File: src/rtl/audio_level_meter_pkg.sv
// Shared definitions for the audio level meter: source-select encodings,
// peak-hold state type and the magnitude / bar-threshold helpers.
package audio_meter_pkg;

    localparam logic [1:0] MODE_LEFT  = 2'b00;
    localparam logic [1:0] MODE_RIGHT = 2'b01;
    localparam logic [1:0] MODE_MAX   = 2'b10;

    typedef enum logic {
        HOLD_NONE   = 1'b0,
        HOLD_ACTIVE = 1'b1
    } hold_state_e;

    // |x| of a sign-extended width-bit sample; the most negative code clips
    // to the largest positive magnitude so the result fits in width-1 bits.
    function automatic logic [63:0] abs_sat(input logic [63:0] x_sext, input int unsigned width);
        logic [63:0] mag;
        logic [63:0] lim;
        lim = (64'd1 << (width - 1)) - 64'd1;
        if (x_sext[63]) begin
            mag = ~x_sext + 64'd1;
        end else begin
            mag = x_sext;
        end
        if (mag > lim) begin
            mag = lim;
        end
        return mag;
    endfunction

    function automatic logic [63:0] bar_threshold(input int unsigned data_w,
                                                  input int unsigned num_bars,
                                                  input int unsigned k);
        return 64'd1 << (data_w - 1 - num_bars + k);
    endfunction

    // Index of the highest set bit among the low n bits, -1 when none are set.
    function automatic int highest_set(input logic [63:0] v, input int n);
        int idx;
        idx = -1;
        for (int i = 0; i < n; i++) begin
            if (v[i]) begin
                idx = i;
            end
        end
        return idx;
    endfunction

endpackage

File: src/rtl/audio_level_meter_if.sv
// Codec sample handshake: the codec offers a stereo pair with read_ready and
// the consumer pops it by raising read in the same cycle.
interface audio_level_meter_if #(
    parameter int DATA_W = 24
) ();
    logic              read_ready;
    logic [DATA_W-1:0] readdata_left;
    logic [DATA_W-1:0] readdata_right;
    logic              read;

    modport master (
        output read_ready,
        output readdata_left,
        output readdata_right,
        input  read
    );

    modport slave (
        input  read_ready,
        input  readdata_left,
        input  readdata_right,
        output read
    );
endinterface

File: src/rtl/audio_level_meter_peak_tracker.sv
// One channel's frame peak: saturating magnitude, running max over the frame,
// published on tick together with any sample popped in that same cycle.
module peak_tracker
    import audio_meter_pkg::*;
#(
    parameter int DATA_W = 24
) (
    input  logic              CLOCK_50,
    input  logic              reset,
    input  logic              sample_valid,
    input  logic [DATA_W-1:0] sample,
    input  logic              tick,
    output logic [DATA_W-2:0] frame_peak,
    output logic [DATA_W-2:0] peak
);
    localparam int PEAK_W = DATA_W - 1;

    logic [PEAK_W-1:0] mag;
    logic [PEAK_W-1:0] acc_reg;
    logic [PEAK_W-1:0] peak_reg;

    assign mag = PEAK_W'(abs_sat(64'(signed'(sample)), DATA_W));

    // Value the frame would close with right now, including a coincident sample.
    always_comb begin
        frame_peak = acc_reg;
        if (sample_valid && (mag > acc_reg)) begin
            frame_peak = mag;
        end
    end

    always_ff @(posedge CLOCK_50) begin
        if (reset) begin
            acc_reg  <= '0;
            peak_reg <= '0;
        end else if (tick) begin
            peak_reg <= frame_peak;
            acc_reg  <= '0;
        end else if (sample_valid) begin
            acc_reg <= frame_peak;
        end
    end

    assign peak = peak_reg;

endmodule

File: src/rtl/audio_level_meter.sv
// Stereo level meter: per-channel frame peaks, a 6 dB/segment thermometer of
// the selected source with decaying peak-hold marker, and a loudness flag.
module audio_level_meter
    import audio_meter_pkg::*;
#(
    parameter int              DATA_W      = 24,
    parameter int              NUM_BARS    = 10,
    parameter int              HOLD_FRAMES = 30,
    parameter logic [DATA_W-1:0] LOUD_THRESH = 24'h100000
) (
    input  logic                CLOCK_50,
    input  logic                reset,
    input  logic                enable,
    input  logic [1:0]          mode,
    input  logic                tick,
    audio_level_meter_if.slave  codec,
    output logic [DATA_W-2:0]   peak_left,
    output logic [DATA_W-2:0]   peak_right,
    output logic [NUM_BARS-1:0] bars,
    output logic [NUM_BARS-1:0] hold_bar,
    output logic                loud,
    output logic                frame_done
);
    localparam int PEAK_W = DATA_W - 1;
    localparam int IDX_W  = (NUM_BARS > 1) ? $clog2(NUM_BARS) : 1;
    localparam int CNT_W  = (HOLD_FRAMES > 0) ? $clog2(HOLD_FRAMES + 1) : 1;

    logic [PEAK_W-1:0]   frame_peak_l;
    logic [PEAK_W-1:0]   frame_peak_r;
    logic [PEAK_W-1:0]   sel_peak;
    logic [NUM_BARS-1:0] bars_next;
    logic                loud_next;
    int                  top_idx;
    logic                hold_take;

    logic [NUM_BARS-1:0] bars_reg;
    logic [NUM_BARS-1:0] hold_bar_reg;
    logic                loud_reg;
    logic                frame_done_reg;
    hold_state_e         hold_state_reg;
    logic [IDX_W-1:0]    hold_idx_reg;
    logic [CNT_W-1:0]    hold_cnt_reg;

    assign codec.read = codec.read_ready & enable & ~reset;

    peak_tracker #(.DATA_W(DATA_W)) u_peak_left (
        .CLOCK_50     (CLOCK_50),
        .reset        (reset),
        .sample_valid (codec.read),
        .sample       (codec.readdata_left),
        .tick         (tick),
        .frame_peak   (frame_peak_l),
        .peak         (peak_left)
    );

    peak_tracker #(.DATA_W(DATA_W)) u_peak_right (
        .CLOCK_50     (CLOCK_50),
        .reset        (reset),
        .sample_valid (codec.read),
        .sample       (codec.readdata_right),
        .tick         (tick),
        .frame_peak   (frame_peak_r),
        .peak         (peak_right)
    );

    // Source select is only consumed at tick, so a mid-frame change waits for the frame end.
    always_comb begin
        sel_peak = frame_peak_l;
        case (mode)
            MODE_LEFT:  sel_peak = frame_peak_l;
            MODE_RIGHT: sel_peak = frame_peak_r;
            default:    sel_peak = (frame_peak_l > frame_peak_r) ? frame_peak_l : frame_peak_r;
        endcase
    end

    genvar gi;
    generate
        for (gi = 0; gi < NUM_BARS; gi++) begin : g_bar
            assign bars_next[gi] = 64'(sel_peak) >= bar_threshold(DATA_W, NUM_BARS, gi);
        end
    endgenerate

    assign loud_next = {1'b0, sel_peak} >= LOUD_THRESH;
    assign top_idx   = highest_set(64'(bars_next), NUM_BARS);
    assign hold_take = (top_idx >= 0) &&
                       ((hold_state_reg == HOLD_NONE) || (top_idx >= int'(hold_idx_reg)));

    always_ff @(posedge CLOCK_50) begin
        if (reset) begin
            bars_reg       <= '0;
            hold_bar_reg   <= '0;
            loud_reg       <= 1'b0;
            frame_done_reg <= 1'b0;
            hold_state_reg <= HOLD_NONE;
            hold_idx_reg   <= '0;
            hold_cnt_reg   <= '0;
        end else begin
            frame_done_reg <= tick;
            if (tick) begin
                bars_reg <= bars_next;
                loud_reg <= loud_next;
                if (hold_take) begin
                    hold_state_reg <= HOLD_ACTIVE;
                    hold_idx_reg   <= IDX_W'(top_idx);
                    hold_cnt_reg   <= CNT_W'(HOLD_FRAMES);
                    hold_bar_reg   <= NUM_BARS'(1) << top_idx;
                end else if (hold_cnt_reg != '0) begin
                    hold_cnt_reg <= hold_cnt_reg - 1'b1;
                end else if (hold_state_reg == HOLD_ACTIVE) begin
                    // Marker walks down one segment per frame and falls off below bit 0.
                    hold_bar_reg <= hold_bar_reg >> 1;
                    if (hold_idx_reg == '0) begin
                        hold_state_reg <= HOLD_NONE;
                    end else begin
                        hold_idx_reg <= hold_idx_reg - 1'b1;
                    end
                end
            end
        end
    end

    assign bars       = bars_reg;
    assign hold_bar   = hold_bar_reg;
    assign loud       = loud_reg;
    assign frame_done = frame_done_reg;

endmodule

File: src/flat_wrapper.sv
// flat-port wrapper written by rule: the top's interface ports become plain ports
module audio_level_meter_flat import audio_meter_pkg::*;
#(
    parameter int              DATA_W      = 24,
    parameter int              NUM_BARS    = 10,
    parameter int              HOLD_FRAMES = 30,
    parameter logic [DATA_W-1:0] LOUD_THRESH = 24'h100000
)
  (CLOCK_50, reset, enable, mode, tick, peak_left, peak_right, bars, hold_bar, loud, frame_done, codec_read_ready, codec_readdata_left, codec_readdata_right, codec_read);
  audio_level_meter_if #(.DATA_W(DATA_W)) codec_i ();
  input  logic CLOCK_50;
  input  logic reset;
  input  logic enable;
  input  logic [1:0] mode;
  input  logic tick;
  output logic [DATA_W-2:0] peak_left;
  output logic [DATA_W-2:0] peak_right;
  output logic [NUM_BARS-1:0] bars;
  output logic [NUM_BARS-1:0] hold_bar;
  output logic loud;
  output logic frame_done;
  input wire logic [$bits(codec_i.read_ready)-1:0] codec_read_ready;
  input wire logic [$bits(codec_i.readdata_left)-1:0] codec_readdata_left;
  input wire logic [$bits(codec_i.readdata_right)-1:0] codec_readdata_right;
  output wire logic [$bits(codec_i.read)-1:0] codec_read;
  assign codec_i.read_ready = codec_read_ready;
  assign codec_i.readdata_left = codec_readdata_left;
  assign codec_i.readdata_right = codec_readdata_right;
  assign codec_read = codec_i.read;
  audio_level_meter #(.DATA_W(DATA_W), .NUM_BARS(NUM_BARS), .HOLD_FRAMES(HOLD_FRAMES), .LOUD_THRESH(LOUD_THRESH)) u_core (.CLOCK_50(CLOCK_50), .reset(reset), .enable(enable), .mode(mode), .tick(tick), .codec(codec_i), .peak_left(peak_left), .peak_right(peak_right), .bars(bars), .hold_bar(hold_bar), .loud(loud), .frame_done(frame_done));
endmodule
File: config.mk
export PLATFORM = ihp-sg13g2
export DESIGN_NAME = audio_level_meter_flat
export DESIGN_NICKNAME = d
export VERILOG_FILES = /design/src/rtl/audio_level_meter_pkg.sv /design/src/rtl/audio_level_meter_if.sv /design/src/rtl/audio_level_meter_peak_tracker.sv /design/src/rtl/audio_level_meter.sv /design/src/flat_wrapper.sv
export SDC_FILE = /design/constraint.sdc
export NUM_CORES = 1
export LEC_CHECK = 0
export BUFFER_PORTS_ARGS = -buffer_cell sg13g2_buf_2
export CAP_MARGIN = 20
export CELL_PAD_IN_SITES_DETAIL_PLACEMENT = 0
export CELL_PAD_IN_SITES_GLOBAL_PLACEMENT = 2
export CORE_MARGIN = 17
export CORE_UTILIZATION = 38
export CTS_CLUSTER_SIZE = 6
export DETAILED_ROUTE_END_ITERATION = 8
export PLACE_DENSITY = 0.85
export SLEW_MARGIN = 30
export SYNTH_ARGS = -nofsm -noshare
export SYNTH_HDL_FRONTEND = slang
export SYNTH_SLANG_ARGS = --single-unit
File: constraint.sdc
create_clock -name CLOCK_50 -period 6.8 [get_ports CLOCK_50]
set_input_delay 1.36 -clock CLOCK_50 [delete_from_list [all_inputs] [get_ports CLOCK_50]]
set_output_delay 1.36 -clock CLOCK_50 [all_outputs]
set_load 0.01 [all_outputs]
# Word level (Yosys, flattened, before mapping)
# Index checks and enable logic that the tools add are counted.
dict set report totals {
  memories 0
  romBits 0
  inputBits 55
  latchBits 0
  mem_bits_rw 0
  output_inout_bits 69
  ff_bits 124
}
dict set report classes {
  n_reduce_logical 14
  add_sub_neg 4
  n_shift 1
  muxes 31
  magnitude_cmp 18
  n_eq_ne 3
  bitwise_logic 6
  multipliers 0
  div_mod_pow 0
}
# operator count
set op_table {}
lappend op_table {{$mux W32} 10}
lappend op_table {{$add A64 B1 Y64 const B} 2}
lappend op_table {{$gt A64 B23 Y1 const B} 2}
lappend op_table {{$mux W64} 2}
lappend op_table {{$not A64 Y64} 2}
lappend op_table {{$mux W23} 5}
lappend op_table {{$gt A23 B23 Y1} 3}
lappend op_table {{$ge A23 B21 Y1 const B} 2}
lappend op_table {{$pmux W23 S2} 1}
lappend op_table {{$ge A32 B1 Y1 const B} 1}
lappend op_table {{$ge A32 B5 Y1} 1}
lappend op_table {{$shl A1 B32 Y10 const A} 1}
lappend op_table {{$mux W10} 3}
lappend op_table {{$ge A23 B14 Y1 const B} 1}
lappend op_table {{$ge A23 B15 Y1 const B} 1}
lappend op_table {{$ge A23 B16 Y1 const B} 1}
lappend op_table {{$ge A23 B17 Y1 const B} 1}
lappend op_table {{$ge A23 B18 Y1 const B} 1}
lappend op_table {{$ge A23 B19 Y1 const B} 1}
lappend op_table {{$ge A23 B20 Y1 const B} 1}
lappend op_table {{$ge A23 B22 Y1 const B} 1}
lappend op_table {{$ge A23 B23 Y1 const B} 1}
lappend op_table {{$mux W4} 4}
lappend op_table {{$mux W5} 2}
lappend op_table {{other kinds (17)} 27}

# Depth between registers and ports, before layout
# Gate-level depths: netlist of the first run.
dict set report logic_depth {
  ltp_word 27
  ltp_mapped 42
  ltp_nobuf 24
}

# Modules after synthesis
# A second synthesis of the first run with hierarchy kept.
dict set report hier_totals {
  hier_cells 1554
  area_unflattened_um2 20730.4
}
# module area_each_um2 cells_per_inst n_inst
set by_module_without_submodules {}
lappend by_module_without_submodules {peak_tracker 7598.3 566 2}
lappend by_module_without_submodules {audio_level_meter 5533.8 422 1}

# Least setup slack after synthesis of the first run
# No wires, ideal clock.
dict set report synth_timing {
  path_kind {input to register}
  startpoint {input port codec_readdata_right[0]}
  endpoint {register u_core.hold_bar_reg[3], in the netlist u_core.hold_bar[3]}
  setup_time_ns 0.129
  path_buffers 15
  cell_stages 39
  t_arrival_ns 5.708
  path_slack_ns 0.963
  path_cell_list {buf_8 > nor4_2 > buf_8 > nand4_1 > a221oi_1 > buf_2 > xnor2_1 > nand4_1 > a21o_2 > nor4_2 > o21ai_1 > buf_4 > a22oi_1 > buf_8 > buf_16 > mux2_1 > buf_8 > a22oi_1 > [... 3 more ...] > nand4_1 > and2_1 > buf_4 > a221oi_1 > buf_2 > and3_2 > buf_8 > and3_1 > buf_4 > a221oi_1 > buf_2 > a21o_1 > a21o_1 > buf_2 > or2_1 > buf_8 > mux2_1 > a21oi_2}
}
dict set report synth_between {
  elab_chain_len 27
}
# item line_no
set synth_lines {}
lappend synth_lines {{start, declared} flat_wrapper.sv:24} ;# input wire logic [$bits(codec_i.readdata_right)-1:0] codec_readdata_right;
lappend synth_lines {{$not A64 Y64} audio_level_meter_pkg.sv:21} ;# mag = ~x_sext + 64'd1;
lappend synth_lines {{$add A64 B1 Y64} audio_level_meter_pkg.sv:21}
lappend synth_lines {{$mux W64 *} audio_level_meter_pkg.sv:20} ;# if (x_sext[63]) begin
lappend synth_lines {{$gt A64 B23 Y1} audio_level_meter_pkg.sv:25} ;# if (mag > lim) begin
lappend synth_lines {{$mux W23 *} audio_level_meter_pkg.sv:25}
lappend synth_lines {{$gt A23 B23 Y1} audio_level_meter_peak_tracker.sv:27} ;# if (sample_valid && (mag > acc_reg)) begin
lappend synth_lines {{$logic_and A1 B1 Y1} audio_level_meter_peak_tracker.sv:27}
lappend synth_lines {{$mux W23 *} audio_level_meter_peak_tracker.sv:27}
lappend synth_lines {{[... 3 more ...]} -}
lappend synth_lines {{$ge A23 B14 Y1} audio_level_meter.sv:79} ;# assign bars_next[gi] = 64'(sel_peak) >= bar_threshold(DATA_W, NUM_BARS, gi);
lappend synth_lines {{$mux W32 (9 in series)} audio_level_meter_pkg.sv:42} ;# if (v[i]) begin
lappend synth_lines {{$mux W32 *} audio_level_meter_pkg.sv:42}
lappend synth_lines {{$ge A32 B5 Y1} audio_level_meter.sv:86} ;# ((hold_state_reg == HOLD_NONE) || (top_idx >= int'(hold_idx_reg)));
lappend synth_lines {{$logic_or A1 B1 Y1} audio_level_meter.sv:86}
lappend synth_lines {{$logic_and A1 B1 Y1} audio_level_meter.sv:85} ;# assign hold_take = (top_idx >= 0) &&
lappend synth_lines {{$ne A2 B1 Y1 (no source line) / $reduce_bool A2 Y1 (equally long branches)} -}
lappend synth_lines {{$reduce_and A3 Y1 (no source line)} -}
lappend synth_lines {{end signal, assigned} audio_level_meter.sv:106} ;# hold_bar_reg <= NUM_BARS'(1) << top_idx;
lappend synth_lines {{end signal, assigned} audio_level_meter.sv:111} ;# hold_bar_reg <= hold_bar_reg >> 1;
lappend synth_lines {{end, declared} audio_level_meter.sv:37} ;# logic [NUM_BARS-1:0] hold_bar_reg;
# Mark *: on every way between the ends. The rest lies on a longest branch, timed or not.
# A chain may end at the register's enable or synchronous reset.

# Worst setup path in the final report of the first run
dict set report layout_timing {
  startpoint {input port codec_readdata_right[7]}
  endpoint {register u_core.hold_bar_reg[3], in the netlist u_core.hold_bar[3]}
}
# Same word-level chain as after synthesis.

==> summary.md, run 1 <==
| Metric | Value |
|---|---|
| Via count | 12.2k |
| Leak | 2150 nW |
| Final Max Tran Viols | 0 |
| Finished Cell Area | 24300 um2 |
| Post-layout min period | 6.39 ns |
| CTS tree | done |
| Clk root buf | buf_8 |
| Largest family of logic cells by synthesized area | simple AND/OR/NAND/NOR gates |
| CTS Hold Bufs | 0 |
| Yosys reg bits | 123 |
| Setup TNS | 0 ns |
| Post-DRT Antenna Nets | 0 |
| Initial core utilization | 0.386 |
| Metal4 wire length | 1400 um |
| Initial antenna violation count | 0 |
| Final HPWL DP | 45400 um |
| Num CTS Buffers | 49 |
| First-pass GRT wire length | 83900 um |
| Core ar. | 57400 um2 |
| CP Launch Point | codec_readdata_right[7] |
| Top cells by area, synth | dfrbpq_1 (27%), nor2_1 (7.8%), a21oi_1 (5.2%) |
| Grt total ovfl | 0 |
| Final setup viols | 0 |
| Die area | 75800 um2 |
| Avg WL per Cell | 28.1 um |
| Post-synthesis simple-gate area fraction | 0.329 |
| Final design utilization | 0.424 |
| Gr usage total | 0.0937 |
| Multiplexer share of the synthesized area | 0.0535 |
| Clock Skews | 0.00605 ns |
| Share of the yosys chip area belonging to registers | 0.272 |
| RSZ-0062 raised after global routing | no |
| CTS clk-pin slew, worst paths | 0.02 ns |
| Worst Hold Launch | u_core.hold_cnt_reg[3] |
| Multi-input gate area | 13100 um2 |
| Row count | 63 |
| Htree depth | 5 |
| 1st-iter DRT viols | 656 |
| Netlist Area Pre-Place | 22100 um2 |
| FF+latch area | 6030 um2 |
| Final hold viol count | 0 |
| First-pass detailed-route iteration total | 4 |
| IR Drop Worst-Case VDD | 3.46 mV |
| Hold WC Path Type | register to register |
| Crit path DAT | 6.63 ns |
| WL Metal3 | 26500 um |
| Nets | 2003 |
| Share of cells above drive strength 1 | 0.112 |
| DRC viols | 0 |
| Synth top cells by count | nor2_1 (239), buf_1 (143), a21oi_1 (126) |
| Outcome | finished with violations |
| CP max stage delay | 0.36 ns |
| Metal2 wire length | 26800 um |
| Yosys cell types | 40 |
| Die width | 275 um |
| Worst skew pair latency | 0.37 ns |
| Pins over their fanout limit | 1 |
| Die Span Y | 275 um |
| Clk sink count | 123 |
| Mean Syn Cell Area | 12.6 um2 |
| Crit start category | input port |
| Ant diodes | 0 |
| Xor/xnor cell area share of the yosys netlist | 0.0295 |
| Dpl cell area | 22700 um2 |
| Post-synth top area share | 0.272 |
| Tcrit/Tclk final | 0.939 |
| Worst R2R Start | u_core.u_peak_right.acc_reg[4] |
| Number of max-cap violations | 0 |
| Total Routed Length | 54700 um |
| Synth Flop Type | dfrbpq_1 |
| Slew headroom | 0.823 |
| Top-count cell post-synth | nor2_1 |
| Fillers | 3729 |
| Pin count of the biggest net entering global routing | 17 |
| Post-Synthesis Cells | 1757 |
| Placer Congestion | 0.507 |
| Vias per Instance | 6.26 |
| Slew @ Worst Pin | 0.444 ns |
| Yosys warns | 1 |
| Synth area leader | dfrbpq_1 |
| Slowest-stage cell, CP | nand4_1 |
| Critical Setup Path Class | input port to register |
| Compound-gate portion of the synthesized area | 0.178 |
| Max Clk Rate | 157 MHz |
| I/O pin cnt | 124 |
| Crit-path max FO | 7 |
| Area grow syn2layout | 9.99% |
| Number of global-route vias before repair | 12.3k |
| Clock buffer depth | 3 |
| Type of destination of the critical path | register |
| Power Dens Cells | 106 nW/um2 |
| Crit path required time | 7.05 ns |
| Tapcells | 0 |
| Port bufs | 123 |
| Failing checks | max-fanout violations |
[where the power goes]
part	switching, W	internal [W]	total, W
clock network	0.000284	0.000698	0.000985
logic	0.000319	0.000206	0.000525
registers	0.0000246	0.00104	0.00106
[metal layers]
layer,part of all wire,track usage,up-vias
Metal4,0.026,0.00108,11
Metal5,0.0011,0,-
Metal2,0.49,0.219,5630
Metal1,-,-,6317
Metal3,0.48,0.161,255
[worst max-delay path, delay by kind of cell]
kind | cells | cell delay, ns
and+or+nand+nor | 12 | 2.26
muxes | 1 | 0.23
buffers and inverters | 7 | 1.00
xor gates and xnor gates | 1 | 0.13
AOI/OAI and AO/OA | 10 | 1.66
[metrics by stage]
stage | hold WS (ns) | worst slack (ns) | std cells | total power (W)
final | 0.305 | 0.412 | 1951 | 0.00257
after global routing | 0.311 | 0.00945 | 1951 | 0.00268
after CTS | 0.304 | 0.374 | 1938 | 0.00257
after detailed placement | 0.297 | -0.00216 | 1884 | 0.00158
after global placement | 0.288 | 0.155 | 1884 | 0.00158
after floorplan | 0.278 | 0.963 | 1879 | 0.00149
[timing repair]
item	4_1_cts	5_1_grt
endpoints found under the setup margin	0	20
resized for setup	0	2
setup buffers	0	13
[kinds of logic after synthesis]
family | count (synthesis)
muxes | 65
DFF | 123
other | 1
and+or+nand+nor | 796
AOI/OAI and AO/OA | 375
buffers and inverters | 352
xor gates and xnor gates | 45
[layout make-up]
class | instances | area share
clock inverters | 5 | 0.00112
tie cells | 123 | 0.0367
repair buffers | 292 | 0.0988
clock buffers | 49 | 0.0618
flip-flops and latches | 123 | 0.248
multi-input cells | 1281 | 0.537
inverters | 78 | 0.0175
[cells in the final DEF, fill, tap and decap left out, types with 28 or more instances in the layout]
cell type / n
nor3_1: 63
a21oi_1: 126
nand4_1: 28
o21ai_1: 109
inv_1: 82
a221oi_1: 51
and2_1: 54
tiehi: 123
buf_2: 131
dfrbpq_1: 123
nor2b_1: 58
buf_1: 157
xnor2_1: 32
nand2_1: 112
and3_1: 30
a21o_1: 40
mux2_1: 63
nor2_1: 238
buf_8: 35
nand3_1: 56
nor4_1: 29
a22oi_1: 43
[final timing paths]
check             cells after the start                endpoint  slack (ns)
setup / recovery                     31      u_core.hold_bar[3]        0.41
hold / removal                        2  u_core.hold_cnt_reg[3]        0.31
setup reg to reg                     30      u_core.hold_bar[3]        1.77
hold reg to reg                       2  u_core.hold_cnt_reg[3]        0.31
Power figures use the tool's default switching activity.
==> run 2, diff against run 1 <==
--- a/config.mk
+++ b/config.mk
@@ -10,10 +10,11 @@
 export CELL_PAD_IN_SITES_DETAIL_PLACEMENT = 0
 export CELL_PAD_IN_SITES_GLOBAL_PLACEMENT = 2
 export CORE_MARGIN = 17
-export CORE_UTILIZATION = 38
+export CORE_UTILIZATION = 39
+export CTS_BUF_LIST = sg13g2_buf_8
 export CTS_CLUSTER_SIZE = 6
 export DETAILED_ROUTE_END_ITERATION = 8
-export PLACE_DENSITY = 0.85
+export PLACE_DENSITY_LB_ADDON = 0.1
 export SLEW_MARGIN = 30
 export SYNTH_ARGS = -nofsm -noshare
 export SYNTH_HDL_FRONTEND = slang
==> run 2 against run 1 <==
Effect of this change:
- the flow still finishes with violations (max-fanout violations)
- die area is 2.3% lower
- core utilization is 0.45 points higher
- hold slack worse by 0.0038 ns
- sequential power barely moved
- clock skew increased by 0.0056 ns
- largest power group unchanged
==> summary.md, run 2 (synthesis results as in run 1) <==
| Metric | Value |
|---|---|
| Port bufs | 123 (unchanged) |
| Most common cell after layout, fill and taps aside | nor2_1 |
| Share of cells above drive strength 1 | 0.114 (+0.00127) |
| Leak | 2060 nW (-4.2%) |
| Clk sink count | 123 (unchanged) |
| Hold slack | 0.301 ns (-0.00384 ns) |
| Ant diodes | 0 (unchanged) |
| DRC viols | 0 (unchanged) |
| Number of max-cap violations | 0 (unchanged) |
| Avg WL per Cell | 30.0 um (+6.8%) |
| Die width | 272 um (-1.1%) |
| Post-layout min period | 6.38 ns (-0.00505 ns) |
| Grt total ovfl | 0 (unchanged) |
| Critical Setup Path Class | input port to register |
| Tapcells | 0 (unchanged) |
| Clock buffer depth | 3 (unchanged) |
| Final design utilization | 0.429 (+0.00446) |
| Outcome | finished with violations |
| Area grow syn2layout | 7.85% |
| Commonest cells after routing, fill and taps aside | nor2_1 (238), buf_1 (144), buf_2 (134), a21oi_1 (126) |
| CTS clk-pin slew, worst paths | 0.03 ns (about the same) |
| Slowest-stage cell, CP | or4_1 |
| Placer Congestion | 0.495 (-2.4%) |
| Final hold viol count | 0 (unchanged) |
| RSZ-0062 raised after global routing | no |
| Total Routed Length | 58100 um (+6.1%) |
| First-pass GRT wire length | 87200 um (+4.0%) |
| Pin count of the biggest net entering global routing | 17 (unchanged) |
| Htree depth | 5 (unchanged) |
| Final HPWL DP | 47800 um (+5.3%) |
| Clock Skews | 0.0116 ns (+0.00556 ns) |
| CTS tree | done |
| Crit-path max FO | 8 (+1) |
| Crit start category | input port |
| Initial core utilization | 0.397 (+0.0118) |
| Number of global-route vias before repair | 12.4k (+0.86%) |
| IR Drop Worst-Case VDD | 2.66 mV (-23%) |
| Via count | 12.3k (+0.93%) |
| Pins over their fanout limit | 1 (unchanged) |
| Num CTS Buffers | 49 (unchanged) |
| Tcrit/Tclk final | 0.939 (about the same) |
| Gr usage total | 0.101 (+0.00768) |
| Die Span Y | 272 um (-1.1%) |
| Power Dens Cells | 100 nW/um2 (-5.2%) |
| Crit path DAT | 6.57 ns (-0.06 ns) |
| CP max stage delay | 0.28 ns (-0.08 ns) |
| Final Max Tran Viols | 0 (unchanged) |
| Slew headroom | 0.823 (about the same) |
| Type of destination of the critical path | register |
| Row count | 62 (-1.6%) |
| Failing checks | max-fanout violations |
| Initial antenna violation count | 0 (unchanged) |
| Worst skew pair latency | 0.31 ns (-0.06 ns) |
| Post-DRT Antenna Nets | 0 (unchanged) |
| Vias per Instance | 6.36 (+1.6%) |
| Clk root buf | buf_8 |
| Hold WC Path Type | register to register |
| I/O pin cnt | 124 (unchanged) |
| 1st-iter DRT viols | 744 (+13%) |
| Setup TNS | 0 ns (unchanged) |
| Final setup viols | 0 (unchanged) |
| Nets | 1990 (-0.65%) |
| Fillers | 3646 (-2.2%) |
| Slew @ Worst Pin | 0.444 ns (+0.00000548 ns) |
| Max Clk Rate | 157 MHz (about the same) |
| First-pass detailed-route iteration total | 5 (+1) |
| Core ar. | 55700 um2 (-3.0%) |
| CTS Hold Bufs | 0 (unchanged) |
| Die area | 74100 um2 (-2.3%) |
| Crit path required time | 6.98 ns (-0.07 ns) |
## run 2: changes by cell type in the layout (fill, tap and decap cells not counted), moves of 3 or more
cell / previous run / this run
buf_1: 157 / 144
buf_16: 16 / 0
buf_2: 131 / 134
buf_8: 35 / 49
## run 2: metrics by stage
step / cells / instance area [um2] / power, W / setup WS [ns]
floorplan: 1879 / 23000 / 0.00149 / 0.963
global placement: 1876 / 22600 / 0.00159 / 0.00972
detailed placement: 1876 / 22600 / 0.00159 / 0.0139
CTS: 1930 / 23800 / 0.00239 / 0.340
global route: 1938 / 23900 / 0.00250 / 0.0384
finish: 1938 / 23900 / 0.00239 / 0.417
## run 2: where the power goes
group	internal (W)	switching, W	total, W
combinational	0.000205	0.000325	0.000531
clock	0.000528	0.000267	0.000797
sequential	0.00104	0.0000251	0.00106
total	0.00177	0.000617	0.00239
## run 2: final timing paths
kind                                  startpoint                      to  slack, ns  cells past startpoint
setup / recovery         codec_readdata_right[0]  u_core.hold_idx_reg[1]       0.42                     30
hold / removal            u_core.hold_cnt_reg[2]  u_core.hold_cnt_reg[2]       0.30                      2
setup reg to reg  u_core.u_peak_right.acc_reg[4]  u_core.hold_idx_reg[1]       1.84                     28
hold reg to reg           u_core.hold_cnt_reg[2]  u_core.hold_cnt_reg[2]       0.30                      2
## run 2: layout make-up
class	instances	area, um2	area share
repair buffers	279	2280	0.0953
flip-flops and latches	123	6030	0.252
clock buffers	49	1160	0.0484
tie cells	123	893	0.0374
multi-input cells	1281	13100	0.547
clock inverters	5	27.2	0.00114
inverters	78	426	0.0179
## run 2: per-layer routing
| layer | global-route usage | wire length, um |
|---|---|---|
| Metal2 | 0.236 | 28800 |
| Metal3 | 0.175 | 27700 |
| Metal4 | 0.000173 | 1500 |
| Metal5 | 0 | 13 |
## run 2: timing repair
item                       4_1_cts  5_1_grt
setup endpoints to repair        0       14
resized for setup                0        3
setup buffers                    0        8
## run 2: worst max-delay path, delay by kind of cell
family	cells	cell delay (ns)
mux	1	0.26
buf+inv	6	0.85
compound gates	9	1.59
simple gates	12	2.11
xor+xnor	2	0.38
==> run 3, diff against run 2 <==
--- a/config.mk
+++ b/config.mk
@@ -14,7 +14,7 @@
 export CTS_BUF_LIST = sg13g2_buf_8
 export CTS_CLUSTER_SIZE = 6
 export DETAILED_ROUTE_END_ITERATION = 8
-export PLACE_DENSITY_LB_ADDON = 0.1
+export PLACE_DENSITY = 0.84
 export SLEW_MARGIN = 30
 export SYNTH_ARGS = -nofsm -noshare
 export SYNTH_HDL_FRONTEND = slang
==> run 3 against run 2 <==
Effect of this change:
- the flow still finishes with violations (max-fanout violations)
- largest cell class unchanged
- global-route usage down 0.45 points
- count of clock-buffer cells in the layout is the same
- highest routed layer unchanged
- largest power group unchanged
- non-clock buffer count decreased by 21
- die area is the same
==> summary.md, run 3 (synthesis results as in run 1) <==
| Metric | Value |
|---|---|
| WL Metal3 | 26300 um (-5.1%) |
| Ant diodes | 0 (unchanged) |
| Post-layout min period | 6.43 ns (+0.0448 ns) |
| CTS clk-pin slew, worst paths | 0.02 ns (about the same) |
| Outcome | finished with violations |
| Tcrit/Tclk final | 0.945 (+0.00659) |
| Row count | 62 (unchanged) |
| Slowest-stage cell, CP | a221oi_1 |
| I/O pin cnt | 124 (unchanged) |
| Commonest cells after routing, fill and taps aside | nor2_1 (239), buf_2 (130), a21oi_1 (126), buf_1 (125) |
| Cell Int Power | 0.00177 W (-0.28%) |
| Crit start category | input port |
| Clock share of power | 0.332 (about the same) |
| Crit-path max FO | 8 (unchanged) |
| Initial antenna violation count | 0 (unchanged) |
| Clk sink count | 123 (unchanged) |
| Metal2 wire length | 27000 um (-6.4%) |
| Fillers | 3654 (+0.22%) |
| 1st-iter DRT viols | 715 (-3.9%) |
| Die width | 272 um (unchanged) |
| CP max stage delay | 0.34 ns (+0.06 ns) |
| IR Drop Worst-Case VDD | 1.81 mV (-32%) |
| Area grow syn2layout | 7.19% |
| Vias per Instance | 6.37 (+0.17%) |
| Share of cells above drive strength 1 | 0.112 (-0.00136) |
| Critical Setup Path Class | input port to register |
| CTS tree | done |
| Final hold viol count | 0 (unchanged) |
| First-pass detailed-route iteration total | 5 (unchanged) |
| Final setup viols | 0 (unchanged) |
| Final Max Tran Viols | 0 (unchanged) |
| Most used cell, CP | o21ai_1 |
| Pin count of the biggest net entering global routing | 17 (unchanged) |
| Gr usage total | 0.0969 (-0.00451) |
| Power Dens Cells | 99.8 nW/um2 (-0.34%) |
| Post-DRT Antenna Nets | 0 (unchanged) |
| Sw Share | 0.253 (-0.00506) |
| Pins over their fanout limit | 1 (unchanged) |
| Sw Pwr | 0.000599 W (-2.9%) |
| Sequential share of power | 0.449 (+0.004) |
| Worst skew pair latency | 0.31 ns (about the same) |
| Htree depth | 5 (unchanged) |
| DRC viols | 0 (unchanged) |
| CTS Hold Bufs | 0 (unchanged) |
| Nets | 1969 (-1.1%) |
| Post-CTS setup buffer count | 0 (unchanged) |
| First-pass GRT wire length | 84100 um (-3.6%) |
| Hold WC Path Type | register to register |
| Max Clk Rate | 156 MHz (-0.70%) |
| Leak | 2070 nW (+0.26%) |
| Slew headroom | 0.810 (-0.0133) |
| Core ar. | 55700 um2 (unchanged) |
| Clock Skews | 0.0101 ns (-0.00149 ns) |
| Crit path required time | 6.98 ns (about the same) |
| Die area | 74100 um2 (unchanged) |
| Failing checks | max-fanout violations |
| Multi-input gate area | 13100 um2 (about the same) |
| Clock buffer depth | 3 (unchanged) |
| Num CTS Buffers | 49 (unchanged) |
| Avg WL per Cell | 28.8 um (-3.9%) |
| Clk root buf | buf_8 |
| Setup TNS | 0 ns (unchanged) |
| Crit path DAT | 6.61 ns (+0.04 ns) |
| Final design utilization | 0.426 (-0.00264) |
| Metal4 wire length | 1840 um (+22%) |
| Port bufs | 123 (unchanged) |
| Slew @ Worst Pin | 0.477 ns (+0.0334 ns) |
| CTS resizes | 0 (unchanged) |
| Number of global-route vias before repair | 12.3k (-1.1%) |
| RSZ-0062 raised after global routing | no |
| FF+latch area | 6030 um2 (unchanged) |
| Grt total ovfl | 0 (unchanged) |
| Total Routed Length | 55200 um (-5.0%) |
| Placer Congestion | 0.518 (+4.6%) |
| Most common cell after layout, fill and taps aside | nor2_1 |
| Die Span Y | 272 um (unchanged) |
| Number of max-cap violations | 0 (unchanged) |
| Via count | 12.2k (-0.92%) |
| Comb power frac | 0.219 (-0.003) |
| Initial core utilization | 0.397 (unchanged) |
| Tapcells | 0 (unchanged) |
| Final HPWL DP | 45800 um (-4.3%) |
| Type of destination of the critical path | register |
run 3: cell types whose count changed in the layout (fill, tap and decap cells not counted), sizes merged:
| cell | before | now |
|---|---|---|
| buf | 328 | 307 |
run 3: critical path, delay by kind of cell:
kind	cells	cell delay, ns
buf+inv	6	0.87
compound gates	12	1.85
simple gates	11	2.19
mux	1	0.30
run 3: routing by layer:
layer	track usage	up-vias	share of wire
Metal3	0.166	299	0.48
Metal2	0.225	5670	0.49
Metal5	0	-	0.00058
Metal4	0.00266	2	0.033
Metal1	-	6243	-
run 3: layout make-up:
class	count	area share
Multi-Input combinational cell	1281	0.550
Sequential cell	123	0.254
Inverter	78	0.0180
Clock inverter	5	0.00115
Timing Repair Buffer	258	0.0902
Clock buffer	49	0.0487
Tie cell	123	0.0376
run 3: stage by stage:
step	total power, W	worst slack [ns]	cell area [um2]	cells	hold WS [ns]
floorplan	0.00149	0.963	23000	1879	0.278
finish	0.00237	0.372	23700	1917	0.298
detailed placement	0.00158	0.192	22500	1863	0.291
global placement	0.00158	0.255	22500	1863	0.287
global route	0.00247	0.0105	23700	1917	0.315
CTS	0.00237	0.510	23700	1917	0.297
run 3: power groups by stage:
stage | combinational, W | clock, W | sequential (W)
after floorplan | 0.000426 | 0 | 0.00106
after global placement | 0.000512 | 0 | 0.00107
after detailed placement | 0.000511 | 0 | 0.00107
after CTS | 0.000515 | 0.000792 | 0.00106
after global routing | 0.000574 | 0.000833 | 0.00107
final | 0.000520 | 0.000785 | 0.00106
run 3: path summary, 6_finish.rpt:
| path | to | depth (start not counted) | slack [ns] | startpoint |
|---|---|---|---|---|
| setup / recovery | u_core.hold_bar[3] | 30 | 0.37 | codec_readdata_right[7] |
| hold / removal | u_core.hold_cnt_reg[3] | 2 | 0.30 | u_core.hold_cnt_reg[3] |
| setup reg to reg | u_core.hold_bar[3] | 28 | 1.87 | u_core.u_peak_right.acc_reg[22] |
| hold reg to reg | u_core.hold_cnt_reg[3] | 2 | 0.30 | u_core.hold_cnt_reg[3] |
